This run uses the ASAP7 PDK with modified .lib files. The gates' delay, capacitance and power values were changed, so the results differ from those of the original ASAP7. The other PDK files (.lef, .gds, wire RC) are unchanged.

[src/rtl/encrypt_collect.sv]
// Packs byte-serial ciphertext MSB-first into NBYTES-wide blocks and offers
// each block through a single holding register on a valid/ready handshake.
module encrypt_collect #(
   parameter int NBYTES = 16,
   parameter int CW     = 4
) (
   input  logic                  clk,
   input  logic                  rst,
   input  logic [7:0]            in_data,
   input  logic                  in_valid,
   input  logic                  flush,
   input  logic                  block_ready,
   output logic [8*NBYTES-1:0]   block_data,
   output logic                  block_valid,
   output logic [CW-1:0]         byte_cnt,
   output logic                  overflow
);

   localparam int W = 8 * NBYTES;

   typedef enum logic {
      EMPTY = 1'b0,
      FULL  = 1'b1
   } hold_e;

   hold_e          hold_q, hold_d;
   logic [W-1:0]   fill_q, fill_d;
   logic [W-1:0]   data_q, data_d;
   logic [CW-1:0]  cnt_q, cnt_d;
   logic           ovf_q, ovf_d;
   logic           accept;
   logic [W-1:0]   shifted;

   always_comb begin
      hold_d  = hold_q;
      fill_d  = fill_q;
      data_d  = data_q;
      cnt_d   = cnt_q;
      ovf_d   = ovf_q;
      accept  = (hold_q == FULL) && block_ready;
      shifted = {fill_q[W-9:0], in_data};

      if (accept) hold_d = EMPTY;

      if (flush) begin
         fill_d = '0;
         cnt_d  = '0;
         ovf_d  = 1'b0;
      end else if (in_valid) begin
         fill_d = shifted;
         if (cnt_q == CW'(NBYTES - 1)) begin
            cnt_d = '0;
            // The encryptor cannot stall: a block with nowhere to go is lost.
            if ((hold_q == EMPTY) || accept) begin
               data_d = shifted;
               hold_d = FULL;
            end else begin
               ovf_d = 1'b1;
            end
         end else begin
            cnt_d = cnt_q + CW'(1);
         end
      end
   end

   always_ff @(posedge clk or negedge rst) begin
      if (!rst) begin
         hold_q <= EMPTY;
         fill_q <= '0;
         data_q <= '0;
         cnt_q  <= '0;
         ovf_q  <= 1'b0;
      end else begin
         hold_q <= hold_d;
         fill_q <= fill_d;
         data_q <= data_d;
         cnt_q  <= cnt_d;
         ovf_q  <= ovf_d;
      end
   end

   assign block_data  = data_q;
   assign block_valid = (hold_q == FULL);
   assign byte_cnt    = cnt_q;
   assign overflow    = ovf_q;

endmodule

[config.mk]
export PLATFORM = asap7
export DESIGN_NAME = encrypt_collect
export DESIGN_NICKNAME = d
export VERILOG_FILES = /design/src/rtl/encrypt_collect.sv
export SDC_FILE = /design/constraint.sdc
export NUM_CORES = 1
export LEC_CHECK = 0
export BC_NLDM_LIB_FILES = /design/modified/asap7sc7p5t_AO_RVT_FF_nldm_211120.lib /design/modified/asap7sc7p5t_INVBUF_RVT_FF_nldm_220122.lib /design/modified/asap7sc7p5t_OA_RVT_FF_nldm_211120.lib /design/modified/asap7sc7p5t_SIMPLE_RVT_FF_nldm_211120.lib /design/modified/asap7sc7p5t_SEQ_RVT_FF_nldm_220123.lib
export BUFFER_PORTS_ARGS = -buffer_cell BUFx2_ASAP7_75t_R
export CORE_ASPECT_RATIO = 0.9
export CORE_MARGIN = 1.5
export CORE_UTILIZATION = 30
export CORNER = BC
export DETAILED_ROUTE_END_ITERATION = 10
export SLEW_MARGIN = 20
export SYNTH_ARGS = -nofsm -noshare
export SYNTH_HDL_FRONTEND = slang
export SYNTH_SLANG_ARGS = --single-unit
[constraint.sdc]
# times in ps, capacitances in fF
create_clock -name clk -period 120 [get_ports clk]
set_clock_uncertainty 10 [all_clocks]
set_input_delay 30 -clock clk [delete_from_list [all_inputs] [get_ports clk]]
set_output_delay 30 -clock clk [all_outputs]
set_load 0.5 [all_outputs]
[asap7_excerpts/config.mk]
# From asap7/config.mk (excerpt)
# The design's config.mk overrides what is set with ?=.
export DONT_USE_CELLS          = *x1p*_ASAP7* *xp*_ASAP7*
export DONT_USE_CELLS          += SDF* ICG*
export PLACE_DENSITY ?= 0.60
export MIN_ROUTING_LAYER       ?= M2
export MIN_CLK_ROUTING_LAYER   ?= M4
export MAX_ROUTING_LAYER       ?= M7
[asap7_excerpts/tech.lef]
# From asap7/lef/asap7_tech_1x_201209.lef (excerpt)
LAYER M1
  TYPE ROUTING ;
  DIRECTION VERTICAL ;
  PITCH 0.036 ;
  WIDTH 0.018 ;
END M1
LAYER M2
  TYPE ROUTING ;
  DIRECTION HORIZONTAL ;
  WIDTH 0.018 ;
  PITCH 0.045 0.036 ;
END M2
LAYER M3
  TYPE ROUTING ;
  DIRECTION VERTICAL ;
  PITCH 0.036 ;
  WIDTH 0.018 ;
END M3
LAYER M4
  TYPE ROUTING ;
  DIRECTION HORIZONTAL ;
  PITCH 0.048 ;
  WIDTH 0.024 ;
END M4
LAYER M5
  TYPE ROUTING ;
  DIRECTION VERTICAL ;
  PITCH 0.048 ;
  WIDTH 0.024 ;
END M5
LAYER M6
  TYPE ROUTING ;
  DIRECTION HORIZONTAL ;
  PITCH 0.064 ;
  WIDTH 0.032 ;
END M6
LAYER M7
  TYPE ROUTING ;
  DIRECTION VERTICAL ;
  PITCH 0.064 ;
  WIDTH 0.032 ;
  TYPE ROUTING ;
  DIRECTION VERTICAL ;
END M7
# From asap7/lef/asap7sc7p5t_28_R_1x_220121a.lef (excerpt)
SITE asap7sc7p5t
  CLASS CORE ;
  SIZE 0.054 BY 0.270 ;
END asap7sc7p5t
[asap7_excerpts/setRC.tcl]
# From asap7/setRC.tcl (excerpt)
# Resistance in kohm and capacitance in fF, per um of wire. Final timing uses extracted values instead.
set_layer_rc -layer M2 -resistance 4.62311E-02 -capacitance 1.84542E-01
set_layer_rc -layer M3 -resistance 3.63251E-02 -capacitance 1.53955E-01
set_layer_rc -layer M4 -resistance 2.03083E-02 -capacitance 1.89434E-01
set_layer_rc -layer M5 -resistance 1.93005E-02 -capacitance 1.71593E-01
set_layer_rc -layer M6 -resistance 1.18619E-02 -capacitance 1.76146E-01
set_layer_rc -layer M7 -resistance 1.25311E-02 -capacitance 1.47030E-01
set_wire_rc -signal -resistance 3.23151E-02 -capacitance 1.73323E-01
set_wire_rc -clock -resistance 5.13971E-02 -capacitance 1.44549E-01
[asap7_excerpts/modified/cells.lib]
/* modified .lib: these are not the original PDK's values */
/* Excerpt of the modified library that the flow read. It holds, for a selection of cell families,
   the type with the most total area after synthesis of run 1. Some cells of the worst setup path
   after synthesis of run 1 are included. Delay tables are given for some arcs of that path, cut to
   the rows and columns near its slews and loads. Further tables are examples, with their first few
   index points only. All files have the units and conditions of the first. Other cells, attributes
   and tables are omitted. */
/* /design/modified/asap7sc7p5t_AO_RVT_FF_nldm_211120.lib (modified) */
library (asap7sc7p5t_AO_RVT_FF_nldm_211120) {
  delay_model : table_lookup;
  capacitive_load_unit (1,ff);
  leakage_power_unit : "1pW";
  time_unit : "1ps";
  voltage_unit : "1V";
  nom_voltage : 0.77;
  lu_table_template (delay_template_7x7_x1) {
    variable_1 : input_net_transition;
    variable_2 : total_output_net_capacitance;
  }
  cell (AO21x1_ASAP7_75t_R) {
    area : 0.08748;
    leakage_power () {
      value : 82.0151;
    }
    pin (Y) {
      direction : output;
      function : "(A1 * A2) + (B)";
      timing () {
        related_pin : "A1";
        timing_sense : positive_unate;
        timing_type : combinational;
        cell_rise (delay_template_7x7_x1) {
          index_1 ("5, 10");
          index_2 ("0.72, 1.44");
          values ( \
            "10.4597, 12.3893", \
            "11.2044, 13.1372" \
          );
        }
      }
    }
    pin (A1) {
      direction : input;
      capacitance : 0.675809;
      rise_capacitance : 0.675809;
      fall_capacitance : 0.666641;
    }
    pin (A2) {
      direction : input;
      capacitance : 0.691249;
      rise_capacitance : 0.691249;
      fall_capacitance : 0.691061;
    }
    pin (B) {
      direction : input;
      capacitance : 0.691565;
      rise_capacitance : 0.683232;
      fall_capacitance : 0.691565;
    }
  }
}
/* /design/modified/asap7sc7p5t_INVBUF_RVT_FF_nldm_220122.lib (modified) */
library (asap7sc7p5t_INVBUF_RVT_FF_nldm_211120) {
  lu_table_template (delay_template_7x7_x1) {
    variable_1 : input_net_transition;
    variable_2 : total_output_net_capacitance;
  }
  cell (BUFx2_ASAP7_75t_R) {
    area : 0.0729;
    leakage_power () {
      value : 93.0671;
    }
    pin (Y) {
      direction : output;
      function : "A";
      timing () {
        related_pin : "A";
        timing_sense : positive_unate;
        timing_type : combinational;
        cell_rise (delay_template_7x7_x1) {
          index_1 ("10, 20");
          index_2 ("2.88, 5.76, 11.52");
          values ( \
            "13.5123, 16.8363, 23.1207", \
            "15.7142, 19.0297, 25.3132" \
          );
        }
      }
    }
    pin (A) {
      direction : input;
      capacitance : 0.519338;
      rise_capacitance : 0.519338;
      fall_capacitance : 0.519035;
    }
  }
  cell (INVx1_ASAP7_75t_R) {
    area : 0.04374;
    leakage_power () {
      value : 36.204;
    }
    pin (Y) {
      direction : output;
      function : "!A";
      timing () {
        related_pin : "A";
        timing_sense : negative_unate;
        timing_type : combinational;
        cell_rise (delay_template_7x7_x1) {
          index_1 ("5, 10, 20");
          index_2 ("0.72, 1.44");
          values ( \
            "2.98587, 4.12121", \
            "3.83558, 5.088", \
            "5.03808, 6.70167" \
          );
        }
      }
    }
    pin (A) {
      direction : input;
      capacitance : 0.581159;
      rise_capacitance : 0.581126;
      fall_capacitance : 0.581159;
    }
  }
}
/* /design/modified/asap7sc7p5t_OA_RVT_FF_nldm_211120.lib (modified) */
library (asap7sc7p5t_OA_RVT_FF_nldm_211120) {
  lu_table_template (delay_template_7x7_x1) {
    variable_1 : input_net_transition;
    variable_2 : total_output_net_capacitance;
  }
  power_lut_template (power_template_7x7_x1) {
    variable_1 : input_transition_time;
    variable_2 : total_output_net_capacitance;
  }
  cell (OA211x2_ASAP7_75t_R) {
    area : 0.11664;
    leakage_power () {
      value : 71.4155;
    }
    pin (Y) {
      direction : output;
      function : "(A1 * B * C) + (A2 * B * C)";
      internal_power () {
        related_pin : "C";
        when : "(!A1 * A2 * B)";
        rise_power (power_template_7x7_x1) {
          index_1 ("5, 10, 20");
          index_2 ("1.44, 2.88");
          values ( \
            "0.200753, 0.206001", \
            "0.198891, 0.203962", \
            "0.196581, 0.200864" \
          );
        }
      }
    }
    pin (A1) {
      direction : input;
      capacitance : 0.546578;
      rise_capacitance : 0.542005;
      fall_capacitance : 0.546578;
    }
    pin (A2) {
      direction : input;
      capacitance : 0.576123;
      rise_capacitance : 0.575768;
      fall_capacitance : 0.576123;
    }
    pin (B) {
      direction : input;
      capacitance : 0.441387;
      rise_capacitance : 0.441387;
      fall_capacitance : 0.434594;
    }
    pin (C) {
      direction : input;
      capacitance : 0.451734;
      rise_capacitance : 0.451734;
      fall_capacitance : 0.443533;
    }
  }
  cell (OA21x2_ASAP7_75t_R) {
    area : 0.10206;
    pin (Y) {
      direction : output;
      function : "(A1 * B) + (A2 * B)";
      timing () {
        related_pin : "A2";
        timing_sense : positive_unate;
        timing_type : combinational;
        cell_rise (delay_template_7x7_x1) {
          index_1 ("10, 20, 40");
          index_2 ("1.44, 2.88");
          values ( \
            "11.6148, 13.3921", \
            "13.5232, 15.2958", \
            "16.134, 17.953" \
          );
        }
      }
    }
    pin (A1) {
      direction : input;
      capacitance : 0.624541;
      rise_capacitance : 0.616221;
      fall_capacitance : 0.624541;
    }
    pin (A2) {
      direction : input;
      capacitance : 0.654975;
      rise_capacitance : 0.654975;
      fall_capacitance : 0.654905;
    }
    pin (B) {
      direction : input;
      capacitance : 0.642684;
      rise_capacitance : 0.642684;
      fall_capacitance : 0.635545;
    }
  }
}
/* /design/modified/asap7sc7p5t_SIMPLE_RVT_FF_nldm_211120.lib (modified) */
library (asap7sc7p5t_SIMPLE_RVT_FF_nldm_250407) {
  lu_table_template (delay_template_7x7) {
    variable_1 : input_net_transition;
    variable_2 : total_output_net_capacitance;
  }
  power_lut_template (power_template_7x7) {
    variable_1 : input_transition_time;
    variable_2 : total_output_net_capacitance;
  }
  cell (AND2x2_ASAP7_75t_R) {
    area : 0.08748;
    cell_leakage_power : 84.9922;
    leakage_power () {
      value : 84.9922;
    }
    pin (Y) {
      direction : output;
      function : "(A * B)";
    }
    pin (A) {
      direction : input;
      capacitance : 0.52594;
      rise_capacitance : 0.52594;
      fall_capacitance : 0.515439;
    }
    pin (B) {
      direction : input;
      capacitance : 0.53662;
      rise_capacitance : 0.535809;
      fall_capacitance : 0.53662;
    }
  }
  cell (AND5x1_ASAP7_75t_R) {
    area : 0.11664;
    pin (Y) {
      direction : output;
      function : "(A * B * C * D * E)";
      timing () {
        related_pin : "C";
        timing_sense : positive_unate;
        timing_type : combinational;
        cell_rise (delay_template_7x7) {
          index_1 ("5, 10");
          index_2 ("5.76, 11.52, 23.04");
          values ( \
            "26.4721, 36.4967, 55.6919", \
            "27.0138, 37.0438, 56.2404" \
          );
        }
      }
    }
    pin (A) {
      direction : input;
      capacitance : 0.526176;
      rise_capacitance : 0.52444;
      fall_capacitance : 0.526176;
    }
    pin (B) {
      direction : input;
      capacitance : 0.484566;
      rise_capacitance : 0.484566;
      fall_capacitance : 0.475144;
    }
    pin (C) {
      direction : input;
      capacitance : 0.483252;
      rise_capacitance : 0.483252;
      fall_capacitance : 0.472991;
    }
    pin (D) {
      direction : input;
      capacitance : 0.482953;
      rise_capacitance : 0.482953;
      fall_capacitance : 0.472128;
    }
    pin (E) {
      direction : input;
      capacitance : 0.521177;
      rise_capacitance : 0.521177;
      fall_capacitance : 0.509544;
    }
  }
  cell (NAND2x1_ASAP7_75t_R) {
    area : 0.08748;
    cell_leakage_power : 64.9903;
    leakage_power () {
      value : 64.9903;
    }
    pin (Y) {
      direction : output;
      function : "(!A) + (!B)";
      timing () {
        related_pin : "A";
        timing_sense : negative_unate;
        timing_type : combinational;
        cell_rise (delay_template_7x7) {
          index_1 ("5, 10, 20");
          index_2 ("0.72, 1.44");
          values ( \
            "8.76308, 11.0256", \
            "10.6152, 12.8913", \
            "13.8926, 16.6007" \
          );
        }
      }
      internal_power () {
        related_pin : "B";
        rise_power (power_template_7x7) {
          index_1 ("5, 10, 20");
          index_2 ("0.72, 1.44");
          values ( \
            "0.303021, 0.3313", \
            "0.276373, 0.300908", \
            "0.266952, 0.28163" \
          );
        }
      }
    }
    pin (A) {
      direction : input;
      capacitance : 1.28399;
      rise_capacitance : 1.28399;
      fall_capacitance : 1.24392;
    }
    pin (B) {
      direction : input;
      capacitance : 1.28585;
      rise_capacitance : 1.28394;
      fall_capacitance : 1.28585;
    }
  }
  cell (NOR2x1_ASAP7_75t_R) {
    area : 0.08748;
    cell_leakage_power : 57.3411;
    leakage_power () {
      value : 57.3411;
    }
    pin (Y) {
      direction : output;
      function : "(!A * !B)";
      timing () {
        related_pin : "A";
        timing_sense : negative_unate;
        timing_type : combinational;
        cell_rise (delay_template_7x7) {
          index_1 ("5, 10");
          index_2 ("0.72, 1.44");
          values ( \
            "5.49154, 7.02048", \
            "6.47794, 8.05568" \
          );
        }
      }
    }
    pin (A) {
      direction : input;
      capacitance : 1.02407;
      rise_capacitance : 0.989585;
      fall_capacitance : 1.02407;
    }
    pin (B) {
      direction : input;
      capacitance : 1.03794;
      rise_capacitance : 1.03794;
      fall_capacitance : 1.0361;
    }
  }
  cell (OR2x2_ASAP7_75t_R) {
    area : 0.08748;
    cell_leakage_power : 100.391;
    leakage_power () {
      value : 100.391;
    }
    pin (Y) {
      direction : output;
      function : "(A) + (B)";
      timing () {
        related_pin : "B";
        timing_sense : positive_unate;
        timing_type : combinational;
        cell_rise (delay_template_7x7) {
          index_1 ("5, 10, 20");
          index_2 ("1.44, 2.88, 5.76, 11.52");
          values ( \
            "8.24915, 9.68271, 12.2084, 16.9517", \
            "9.17623, 10.607, 13.1358, 17.8861", \
            "10.8698, 12.2989, 14.829, 19.5798" \
          );
        }
      }
    }
    pin (A) {
      direction : input;
      capacitance : 0.62579;
      rise_capacitance : 0.612047;
      fall_capacitance : 0.62579;
    }
    pin (B) {
      direction : input;
      capacitance : 0.623526;
      rise_capacitance : 0.623526;
      fall_capacitance : 0.622903;
    }
  }
  cell (TIEHIx1_ASAP7_75t_R) {
    area : 0.04374;
    cell_leakage_power : 0.890791;
    leakage_power () {
      value : 0.890791;
    }
    pin (H) {
      direction : output;
      function : "1";
    }
  }
  cell (XNOR2x2_ASAP7_75t_R) {
    area : 0.16038;
    cell_leakage_power : 165.171;
    leakage_power () {
      value : 165.171;
    }
    pin (Y) {
      direction : output;
      function : "(A * B) + (!A * !B)";
      timing () {
        related_pin : "A";
        timing_sense : non_unate;
        timing_type : combinational;
        cell_rise (delay_template_7x7) {
          index_1 ("5, 10");
          index_2 ("1.44, 2.88, 5.76");
          values ( \
            "12.6485, 14.0316, 16.5148", \
            "13.3533, 14.7397, 17.2204" \
          );
        }
      }
    }
    pin (A) {
      direction : input;
      capacitance : 1.24458;
      rise_capacitance : 1.2372;
      fall_capacitance : 1.24458;
    }
    pin (B) {
      direction : input;
      capacitance : 1.16649;
      rise_capacitance : 1.16649;
      fall_capacitance : 1.05595;
    }
  }
}
/* /design/modified/asap7sc7p5t_SEQ_RVT_FF_nldm_220123.lib (modified) */
library (asap7sc7p5t_SEQ_RVT_FF_nldm_220123) {
  lu_table_template (delay_template_7x7) {
    variable_1 : input_net_transition;
    variable_2 : total_output_net_capacitance;
  }
  power_lut_template (passive_power_template_7x1) {
    variable_1 : input_transition_time;
  }
  cell (DFFASRHQNx1_ASAP7_75t_R) {
    area : 0.37908;
    leakage_power () {
      value : 156.35;
    }
    pin (QN) {
      direction : output;
      function : "IQN";
      timing () {
        related_pin : "CLK";
        timing_sense : non_unate;
        timing_type : rising_edge;
        cell_rise (delay_template_7x7) {
          index_1 ("5, 10");
          index_2 ("0.72, 1.44, 2.88");
          values ( \
            "21.7969, 23.8807, 27.3202", \
            "22.6908, 24.7806, 28.2217" \
          );
        }
      }
    }
    pin (CLK) {
      direction : input;
      capacitance : 0.472963;
      rise_capacitance : 0.472963;
      fall_capacitance : 0.472781;
      internal_power () {
        when : "(!D * !RESETN * !SETN * !QN)";
        rise_power (passive_power_template_7x1) {
          index_1 ("5, 10, 20");
          values ( \
            "0.357915, 0.352736, 0.34772" \
          );
        }
      }
    }
    pin (D) {
      direction : input;
      capacitance : 0.586023;
      rise_capacitance : 0.586023;
      fall_capacitance : 0.58328;
    }
    pin (RESETN) {
      direction : input;
      capacitance : 0.754734;
      rise_capacitance : 0.754734;
      fall_capacitance : 0.752285;
    }
    pin (SETN) {
      direction : input;
      capacitance : 1.09459;
      rise_capacitance : 1.09238;
      fall_capacitance : 1.09459;
    }
    ff (IQN,IQNN) {
      clear : "!SETN";
      clocked_on : "CLK";
      next_state : "!D";
      preset : "!RESETN";
    }
  }
}
The following results are with the modified .lib, not the original.
Cells and area after synthesis of run 1, for the excerpt's cell types:

Instances and area
* DFFASRHQNx1: number 254, area of all instances 96.286 um^2
* NAND2x1: number 243, area of all instances 21.258 um^2
* OA211x2: number 120, area of all instances 13.997 um^2
* OA21x2: number 120, area of all instances 12.247 um^2
* INVx1: number 198, area of all instances 8.661 um^2
* BUFx2: number 43, area of all instances 3.135 um^2
* AND2x2: number 10, area of all instances 0.875 um^2
* AO21x1: number 9, area of all instances 0.787 um^2
* XNOR2x2: number 2, area of all instances 0.321 um^2
* NOR2x1: number 2, area of all instances 0.175 um^2
* OR2x2: number 2, area of all instances 0.175 um^2
* AND5x1: number 1, area of all instances 0.117 um^2
* TIEHIx1: number 1, area of all instances 0.044 um^2
* types not in the excerpt (7): number 32, area of all instances 4.768 um^2
* total: number 1037, area of all instances 162.844 um^2

Cell delays on the worst setup path before layout of run 1:

No wires, ideal clock.

* kind: input -> register
* input arrival: 30.0 ps

Arc by arc
* OR2x2: timing arc B to Y, transitions rise to rise, slew at the input 0.0 ps, fanout 4, output load 4.17 fF, arc delay 9.9 ps
* AND5x1: timing arc C to Y, transitions rise to rise, slew at the input 9.6 ps, fanout 1, output load 0.62 fF, arc delay 18.0 ps
* BUFx3: timing arc A to Y, transitions rise to rise, slew at the input 7.4 ps, fanout 5, output load 4.73 fF, arc delay 12.8 ps
* BUFx3: timing arc A to Y, transitions rise to rise, slew at the input 10.3 ps, fanout 10, output load 6.03 fF, arc delay 14.6 ps
* BUFx2: timing arc A to Y, transitions rise to rise, slew at the input 12.3 ps, fanout 10, output load 6.55 fF, arc delay 18.2 ps
* OA21x2: timing arc A2 to Y, transitions rise to rise, slew at the input 18.1 ps, fanout 1, output load 0.59 fF, arc delay 12.1 ps

* arrival: 115.6 ps
* required time: 101.5 ps
* slack: -14.2 ps

The following results are with the modified .lib, not the original.
==> results of run 1 <==
==> routing by layer <==
metal  wire length (um)  vias to the layer above  track usage
M5                  106                        0       0.0119
M4                  311                      105       0.0193
M3                 1860                      570        0.126
M7                    0                        -            0
M2                 1500                     6508        0.152
M6                    0                        0            0
M1                    -                     4247            -
==> critical path, delay by kind of cell, from the launching register on <==
family,cells,cell delay (ps)
and+or+nand+nor,3,34
buffers and inverters,4,48
DFF,1,25
AOI/OAI and AO/OA,1,11
==> cells in the mapped netlist (all sizes together) <==
master / n
AND2: 10
INV: 199
BUF: 68
AO21: 9
OR2: 2
OAI22: 1
NOR2: 2
OA211: 120
TIEHI: 1
DFFASRHQN: 254
OA21: 120
NAND2: 243
XNOR2: 2
AND3: 2
AND5: 1
OR4: 1
OR3: 2
==> path summary, 6_finish.rpt <==
path                                         to  slack (ps)  cells after the start
max in group asynchronous            fill_q[54]          63                      3
worst min register to register  block_data[126]          19                      2
worst max register to register   block_data[50]         -28                      8
worst max-delay path             block_data[50]         -28                      8
worst min-delay path             block_data[37]           4                      3
min in group clk                      fill_q[8]           6                      3
==> sequential cells by signal, indices dropped and copies added (netlist names) <==
signal,cells
block_valid,1
fill_q,120
block_data,128
overflow,1
byte_cnt,4
==> report_power, final <==
part           switching [W]  leakage (nW)  internal [W]  total [W]
sequential          0.000165          21.5       0.00218    0.00234
combinational       0.000323           109      0.000252   0.000575
clock                0.00111          7.95       0.00210    0.00321
==> logic make-up (layout without fill, tap and decap cells) <==
kind of cell	Yosys count	after routing	synth area share
and+or+nand+nor	263	263	0.142
buffers and inverters	267	659	0.0980
DFF	254	254	0.591
AOI/OAI and AO/OA	250	250	0.167
xor gates and xnor gates	2	2	0.00197
other	1	254	0.000269
==> final cells by class <==
cell class / count / area (um2)
multi-input combinational: 515 / 56.8
timing repair buffer: 432 / 45.8
tie: 254 / 11.1
fill: 2494 / 305
sequential: 254 / 96.3
clock buffer: 26 / 7.33
tap: 162 / 4.72
clock inverter: 2 / 0.175
inverter: 199 / 8.89
==> metrics by stage <==
stage               hold slack [ps]  utilization  power, W  cell area (um2)  setup WS (ps)
finish                         4.41        0.431   0.00612              231          -27.7
global route                   3.78        0.431   0.00629              231          -30.6
CTS                         0.00252        0.416   0.00615              223          -25.2
detailed placement             15.2        0.358   0.00289              192          -28.3
global placement               14.6        0.358   0.00289              192          -26.9
floorplan                      10.0            -   0.00270              175          -8.51
==> what timing repair did <==
| action | CTS | global route |
|---|---|---|
| pin swaps | 3 | 15 |
| resized for setup | 277 | 72 |
| setup buffers | 119 | 60 |
| endpoints found under the setup margin | 262 | 263 |
| hold buffers | 21 | 0 |
| hold endpoints to repair | 102 | 0 |
| cloned | 17 | 3 |
==> summary.txt, run 1 <==
Clocking
  • Skew-Pair Late Insertion Delay: 51 ps
  • CTS root buffer: BUFx8
  • Clock sink total: 254
  • CTS tree: built
  • Htree depth: 1
  • TritonCTS buffer count: 16
  • Clock transition at the registers of the reported paths: ~12 ps
  • Longest Clk Path Bufs: 3

STA
  • Final setup viols: 262
  • PnR worst setup slack: -27.7 ps
  • Tcrit/Tclk final: 1.23
  • Setup TNS: -3758 ps
  • Max-slew violation count: 0
  • Slew headroom: 0.822
  • Post-layout minimum cycle time: 148 ps
  • Unrepaired setup endpoints after global routing: yes
  • Actual slew at the worst max-slew pin: 56.8 ps
  • Final hold vios: 0
  • Fmax: approximately 6800 MHz

Placed design
  • Post-DP HPWL: approximately 2600 um
  • GPL Wtd Cong: 0.558
  • Post-Place Cells: around 1.6k
  • Port Buf Inserts: approximately 150

Routing
  • Via Count: approximately 11k
  • DRC: 0
  • Drt wl/cell: approximately 2.0 um
  • WL final: ~3800 um
  • Post-route ant nets: 0
  • Via density per instance: around 6.2
  • Initial DRC Count: ~260
  • Total iterations of the first detailed-routing run: 5

Floorplan
  • FP Rows: 81
  • DIE WIDTH: roughly 28 um
  • Initial Utilization: 0.304
  • Core area: between 500 and 600 um2
  • Die span in y: 25.1 um
  • I/O pins: 147
  • Full die area: 692 um2

Synthesis
  • Count of cell types in the netlist: 20
  • Area contributors post-synth: DFFASRHQNx1 (59%), NAND2x1 (13%), OA211x2 (8.6%), OA21x2 (7.5%), INVx1 (5.3%)
  • Synthesized cell area: 163 um2
  • Synthesized instance count: 1,037
  • Avg Inst Size Synth: around 0.16 um2
  • Synth top area share: 0.591
  • Synthesis Warnings: 1
  • Post-synthesis sequential area ratio: 0.591
  • Synth area leader: DFFASRHQNx1
  • Yosys reg bits: 254

Setup path
  • Crit. Startpoint: byte_cnt[3]
  • Critical path class: reg -> reg
  • Critical Path End Type: register
  • Critical path peak fanout: 8
  • Crit-path slowest cell: DFFASRHQNx1
  • Critical path launch point type: register
  • Critical-path cell list: BUFx3, NOR2x2, AND5x2, BUFx12f, BUFx6f, BUFx12f, NAND2x2, OA21x2
  • RR Startpoint: byte_cnt[3]
  • CP arrival: approximately 180 ps
  • Crit path top cell by count: BUFx12f
  • Slowest stage delay, CP: about 25 ps
  • Worst EP required: between 150 and 200 ps

Run status
  • Failing checks: setup timing
  • Outcome: complete, but fails checks

Power and ir drop
  • P_leak: around 140 nW
  • Power per cell area: between 20,000 and 30,000 nW/um2
  • Max IR drop VDD: around 12,000 uV

GRT
  • Total track usage: 0.0633
  • Global route total overflow: 0
  • Vias in the first global route: between 10k and 15k
  • First-pass GRT wire length: about 5700 um
  • Largest net degree at the start of global routing: 53

Cells and area
  • Final cell count without fillers: ~1.8k
  • Area delta synth->final: 41.9%
  • Share of cells above drive strength 1: 0.489
  • Most frequent cells in the layout: BUFx3 (318), DFFASRHQNx1 (254), TIEHIx1 (254)
  • Net count, final: ~1.7k
  • Inserted Diodes: 0
  • Most common cell after layout, fill and taps aside: BUFx3

Flow run
  • MaxCap Viol Count: 0

Hold path
  • Worst Hold Class: in -> async
Power figures use the tool's default switching activity.
==> inputs of run 2 (changes only) <==
- CORE_MARGIN: 1.5 -> 1
- RECOVER_POWER: default -> 50
The following results are with the modified .lib, not the original.
==> run 2 against run 1 <==
  * The run still ends with setup timing unresolved
  * Global-route usage increased by 0.71 points
  * Sequential power about the same
  * Non-clock buffer count increased by 21
  * First-iteration DRC count decreased by 4.9%
  * Largest cell class unchanged
  * Largest power group unchanged
==> summary.txt, run 2 (synthesized netlist as in run 1, its figures left out) <==
Cells and area
  • Final cell count without fillers: between 1.5k and 2k
  • Fillers: roughly 2.5k
  • Util after Layout: 0.434
  • Most common cell after layout, fill and taps aside: BUFx3
  • Share of cells above drive strength 1: 0.494
  • Most frequent cells in the layout: BUFx3 (329), DFFASRHQNx1 (254), TIEHIx1 (254)
  • Max reg flops: 128
  • Inserted Diodes: 0
  • Area delta synth->final: 42.8%
  • Net count, final: around 1.7k

Floorplan
  • Initial Utilization: 0.304
  • Full die area: around 640 um2
  • DIE WIDTH: approximately 27 um
  • Core area: about 540 um2
  • Die span in y: approximately 24 um
  • FP Rows: roughly 80
  • I/O pins: about 150

Setup path
  • Critical path launch point type: register
  • Critical Path End Type: register
  • Critical path peak fanout: 6
  • Critical path class: reg -> reg
  • R2R cell count: 8
  • CP arrival: between 150 and 200 ps
  • Worst EP required: 150 ps

Clocking
  • Htree depth: 1
  • Skew-Pair Late Insertion Delay: around 52 ps
  • Longest Clk Path Bufs: 3
  • CTS root buffer: BUFx8
  • Clock sink total: 254
  • CTS tree: built
  • TritonCTS buffer count: 17
  • Clock transition at the registers of the reported paths: slightly above 10 ps

Run status
  • Failing checks: setup timing
  • Outcome: complete, but fails checks

STA
  • Max-slew violation count: 0
  • Tcrit/Tclk final: 1.21
  • Slew headroom: 0.663
  • PnR worst setup slack: -24.6 ps
  • Final setup viols: 262
  • Actual slew at the worst max-slew pin: around 110 ps
  • Unrepaired setup endpoints after global routing: yes
  • Post-layout minimum cycle time: about 140 ps
  • Fmax: 6910 MHz
  • Final hold vios: 0

Power and ir drop
  • P_leak: 140 nW
  • Tot Pwr: 0.00608 W
  • Max IR drop VDD: about 18,000 uV
  • Power per cell area: approximately 26,000 nW/um2

Hold path
  • Hold path depth: 5
  • Worst Hold Class: in -> reg

Placed design
  • Post-DP HPWL: around 2500 um
  • Place WS: -32.6 ps
  • Port Buf Inserts: around 150
  • Post-Place Cells: between 1.5k and 2k
  • GPL Wtd Cong: around 0.55

Routing
  • Via Count: ~12k
  • DRC: 0
  • Drt wl/cell: 2.04 um
  • Total iterations of the first detailed-routing run: 4
  • WL final: 3810 um
  • Post-route ant nets: 0
  • Via density per instance: 6.24
  • Initial DRC Count: 251

GRT
  • Global route total overflow: 0
  • Vias in the first global route: about 11k
  • Largest net degree at the start of global routing: 40
  • First-pass GRT wire length: 5870 um
  • Total track usage: 0.0704

Flow run
  • MaxCap Viol Count: 0
==> run 2: per-layer routing <==
| metal | vias up | global-route usage | wire (um) |
|---|---|---|---|
| M1 | 4297 | - | - |
| M2 | 6664 | 0.172 | 1520 |
| M3 | 591 | 0.142 | 1880 |
| M4 | 107 | 0.0179 | 291 |
| M5 | 0 | 0.0129 | 116 |
| M6 | 0 | 0 | 0 |
| M7 | - | 0 | 0 |
==> run 2: timing repair <==
action	in CTS	in global routing
setup endpoints to repair	261	263
cloned	18	4
resized for setup	303	54
pin swaps	11	11
setup buffers	137	47
hold buffers	21	0
endpoints found under the hold margin	28	0
==> run 2: worst paths after layout <==
check                                     from              end  slack [ps]
worst max-delay path               byte_cnt[3]    block_data[0]         -25
worst min-delay path               block_ready         overflow           5
worst max register to register     byte_cnt[3]    block_data[0]         -25
worst min register to register  block_data[32]   block_data[32]          19
max in group asynchronous                  rst   block_data[28]          36
min in group asynchronous                  rst  block_data[105]           9
==> run 2: through the flow <==
step / hold WS (ps) / instance area, um2 / setup TNS, ps
2_1_floorplan: 10.0 / 175 / -883
5_1_grt: 1.77 / 232 / -4532
3_3_place_gp: 12.6 / 192 / -4494
3_5_place_dp: 12.6 / 192 / -4549
4_1_cts: 1.24 / 226 / -3737
6_report: 4.76 / 232 / -3388
==> run 2: layout make-up <==
type | instances | area, um2 | area share
inverter | 199 | 8.88 | 0.0382
multi-input combinational | 516 | 57.0 | 0.245
sequential | 254 | 96.3 | 0.414
clock buffer | 26 | 7.13 | 0.0307
clock inverter | 3 | 0.335 | 0.00144
timing repair buffer | 453 | 47.0 | 0.202
tie | 254 | 11.1 | 0.0478
tap | 162 | 4.72 | 0.0203
==> run 2: critical path, cell delays in order, from the launching register on <==
cell         delay [ps]
DFFASRHQNx1          26
BUFx3                12
NOR2x2                7
AND5x2               20
BUFx6f               14
BUFx12f              11
BUFx12f              10
AND2x4                8
AO21x1                9
==> run 2: report_power, final <==
part	internal, W	switching [W]	total [W]
Sequential	0.00218	0.000160	0.00234
Clock	0.00204	0.00113	0.00318
Combinational	0.000237	0.000328	0.000565
==> inputs of run 3 (changes only) <==
- HOLD_SLACK_MARGIN: default -> 15.0
- clock period: 120 -> 160 ps (I/O delays scaled with it)
The following results are with the modified .lib, not the original.
==> run 3 against run 2 <==
  * The flow now finishes without violations
  * Clock power down 31%
  * Count of clock-buffer cells in the layout down 3
  * Worst setup slack gained 34 ps
  * Hold slack gained 14 ps
  * First-iteration DRC count fell by 0.80%
  * Cell area fell by 15%
  * Final cell count is 12% lower
  * Sequential share of layout area increased by 7.2 points
  * Power down 29%
  * Core utilization is 6.4 points lower
  * Non-clock buffer count down 213
  * Flip-flop and latch count did not move
==> summary.txt, run 3 (synthesized netlist as in run 1, its figures left out) <==
Cells and area
  • Most frequent cells in the layout: DFFASRHQNx1 (254), TIEHIx1 (254), NAND2x1 (243)
  • Util after Layout: 0.369
  • Net count, final: between 1k and 1.5k
  • Area delta synth->final: 21.6%
  • Fillers: 2,604
  • Max reg flops: around 130
  • Inserted Diodes: 0
  • Share of cells above drive strength 1: 0.351
  • Final cell area excluding filler cells: between 150 and 200 um2

Placed design
  • GPL Wtd Cong: 0.539
  • Port Buf Inserts: 146
  • DP Area: 190 um2
  • Post-DP HPWL: around 2500 um

Setup path
  • Critical path class: reg -> out
  • CP arrival: 101 ps
  • Slowest stage delay, CP: between 30 and 40 ps
  • Worst EP required: roughly 110 ps
  • Critical path launch point type: register
  • Critical-path cell list: INVx1, BUFx2
  • Critical path peak fanout: 4
  • Critical Path End Type: output pin
  • Crit-path slowest cell: DFFASRHQNx1

GRT
  • Total track usage: 0.0640
  • Largest net degree at the start of global routing: 53
  • GR peak layer: M2
  • GRT M2 Usage: 0.158
  • M3 Resource Use GR: 0.126
  • Grt M4 use: 0.0174
  • Vias in the first global route: 9,575
  • Global route total overflow: 0
  • First-pass GRT wire length: approximately 5300 um

Clocking
  • Post-CTS sizing: 0
  • Skew-Pair Late Insertion Delay: a little over 50 ps
  • Clock sink total: ~250
  • Post-CTS Hold Fix Bufs: 32
  • Setup bufs post-CTS: 0
  • Htree depth: 1
  • Longest Clk Path Bufs: 3
  • CTS tree: built
  • Clock transition at the registers of the reported paths: about 12 ps
  • TritonCTS buffer count: 16
  • CTS root buffer: BUFx8

Routing
  • Initial DRC Count: around 250
  • Via density per instance: approximately 6.3
  • Via Count: roughly 10k
  • Drt wl/cell: slightly above 2 um
  • WL final: approximately 3400 um
  • Post-route ant nets: 0
  • DRC: 0
  • Total iterations of the first detailed-routing run: 4

STA
  • Actual slew at the worst max-slew pin: roughly 95 ps
  • Fmax: approximately 6600 MHz
  • Final hold vios: 0
  • Tcrit/Tclk final: 0.943
  • Slew headroom: 0.703
  • Hold WS: about 19 ps
  • Setup TNS: 0 ps
  • Max-slew violation count: 0
  • Post-layout minimum cycle time: about 150 ps
  • Final setup viols: 0
  • Unrepaired setup endpoints after global routing: no

Floorplan
  • DIE WIDTH: approximately 27 um
  • Core area: 536 um2
  • Full die area: around 640 um2
  • Initial Utilization: 0.304
  • FP Rows: 81
  • I/O pins: about 150
  • Die span in y: around 24 um

Power and ir drop
  • Max IR drop VDD: between 8000 and 9000 uV
  • Comb pwr share: 0.089
  • Power Internal: approximately 0.0032 W
  • Fraction of power spent switching nets: 0.268
  • Reg power frac: 0.400
  • Clock power frac: 0.511
  • NetSw: around 0.0012 W
  • Power per cell area: around 22,000 nW/um2
  • P_leak: ~89 nW
  • Tot Pwr: approximately 0.0043 W

Flow run
  • MaxCap Viol Count: 0

Run status
  • Outcome: finished, final reports clean

Hold path
  • Worst Hold Class: in -> reg
[run 3: cell types whose count changed in the layout (fill, tap and decap cells not counted), sizes merged]
cell / before / now
BUF: 479 / 263
AND5: 2 / 1
INV: 202 / 203
[run 3: layout make-up]
type | count | area (um2) | share of cell area
Tap cell | 162 | 4.72 | 0.0239
Sequential cell | 254 | 96.3 | 0.486
Multi-Input combinational cell | 515 | 50.7 | 0.256
Inverter | 199 | 8.72 | 0.0440
Tie cell | 254 | 11.1 | 0.0561
Clock inverter | 4 | 0.365 | 0.00184
Timing Repair Buffer | 240 | 19.7 | 0.0995
Clock buffer | 23 | 6.43 | 0.0325
[run 3: power by group through the flow]
stage	clock network, W	registers (W)	logic (W)
after floorplan	0	0.00175	0.000274
after global placement	0	0.00177	0.000374
after detailed placement	0	0.00176	0.000377
after CTS	0.00224	0.00174	0.000398
after global routing	0.00232	0.00174	0.000413
final	0.00221	0.00173	0.000386
[run 3: worst paths after layout]
path	from	depth (start not counted)	to	slack (ps)
min	block_ready	5	block_valid	19
min reg2reg	block_data[122]	2	block_data[122]	19
max in group asynchronous	rst	5	block_data[3]	45
min in group asynchronous	rst	4	overflow	24
max	byte_cnt[2]	2	byte_cnt[2]	9
max reg2reg	byte_cnt[3]	6	block_data[64]	18
[run 3: critical path, delay by kind of cell (launching register included)]
kind	cells	cell delay, ps
buffers and inverters	2	18
flip-flops	1	31
[run 3: metal layers]
layer  part of all wire  wire [um]
M3                 0.48       1660
M5                0.032        110
M2                 0.41       1400
M6                    0          0
M7                    0          0
M4                0.076        259
[run 3: per-stage QoR]
stage	setup slack (ps)	std cells
6_report	9.17	1651
5_1_grt	5.02	1651
4_1_cts	7.94	1651
3_5_place_dp	2.12	1592
3_3_place_gp	2.01	1592
2_1_floorplan	15.8	1290
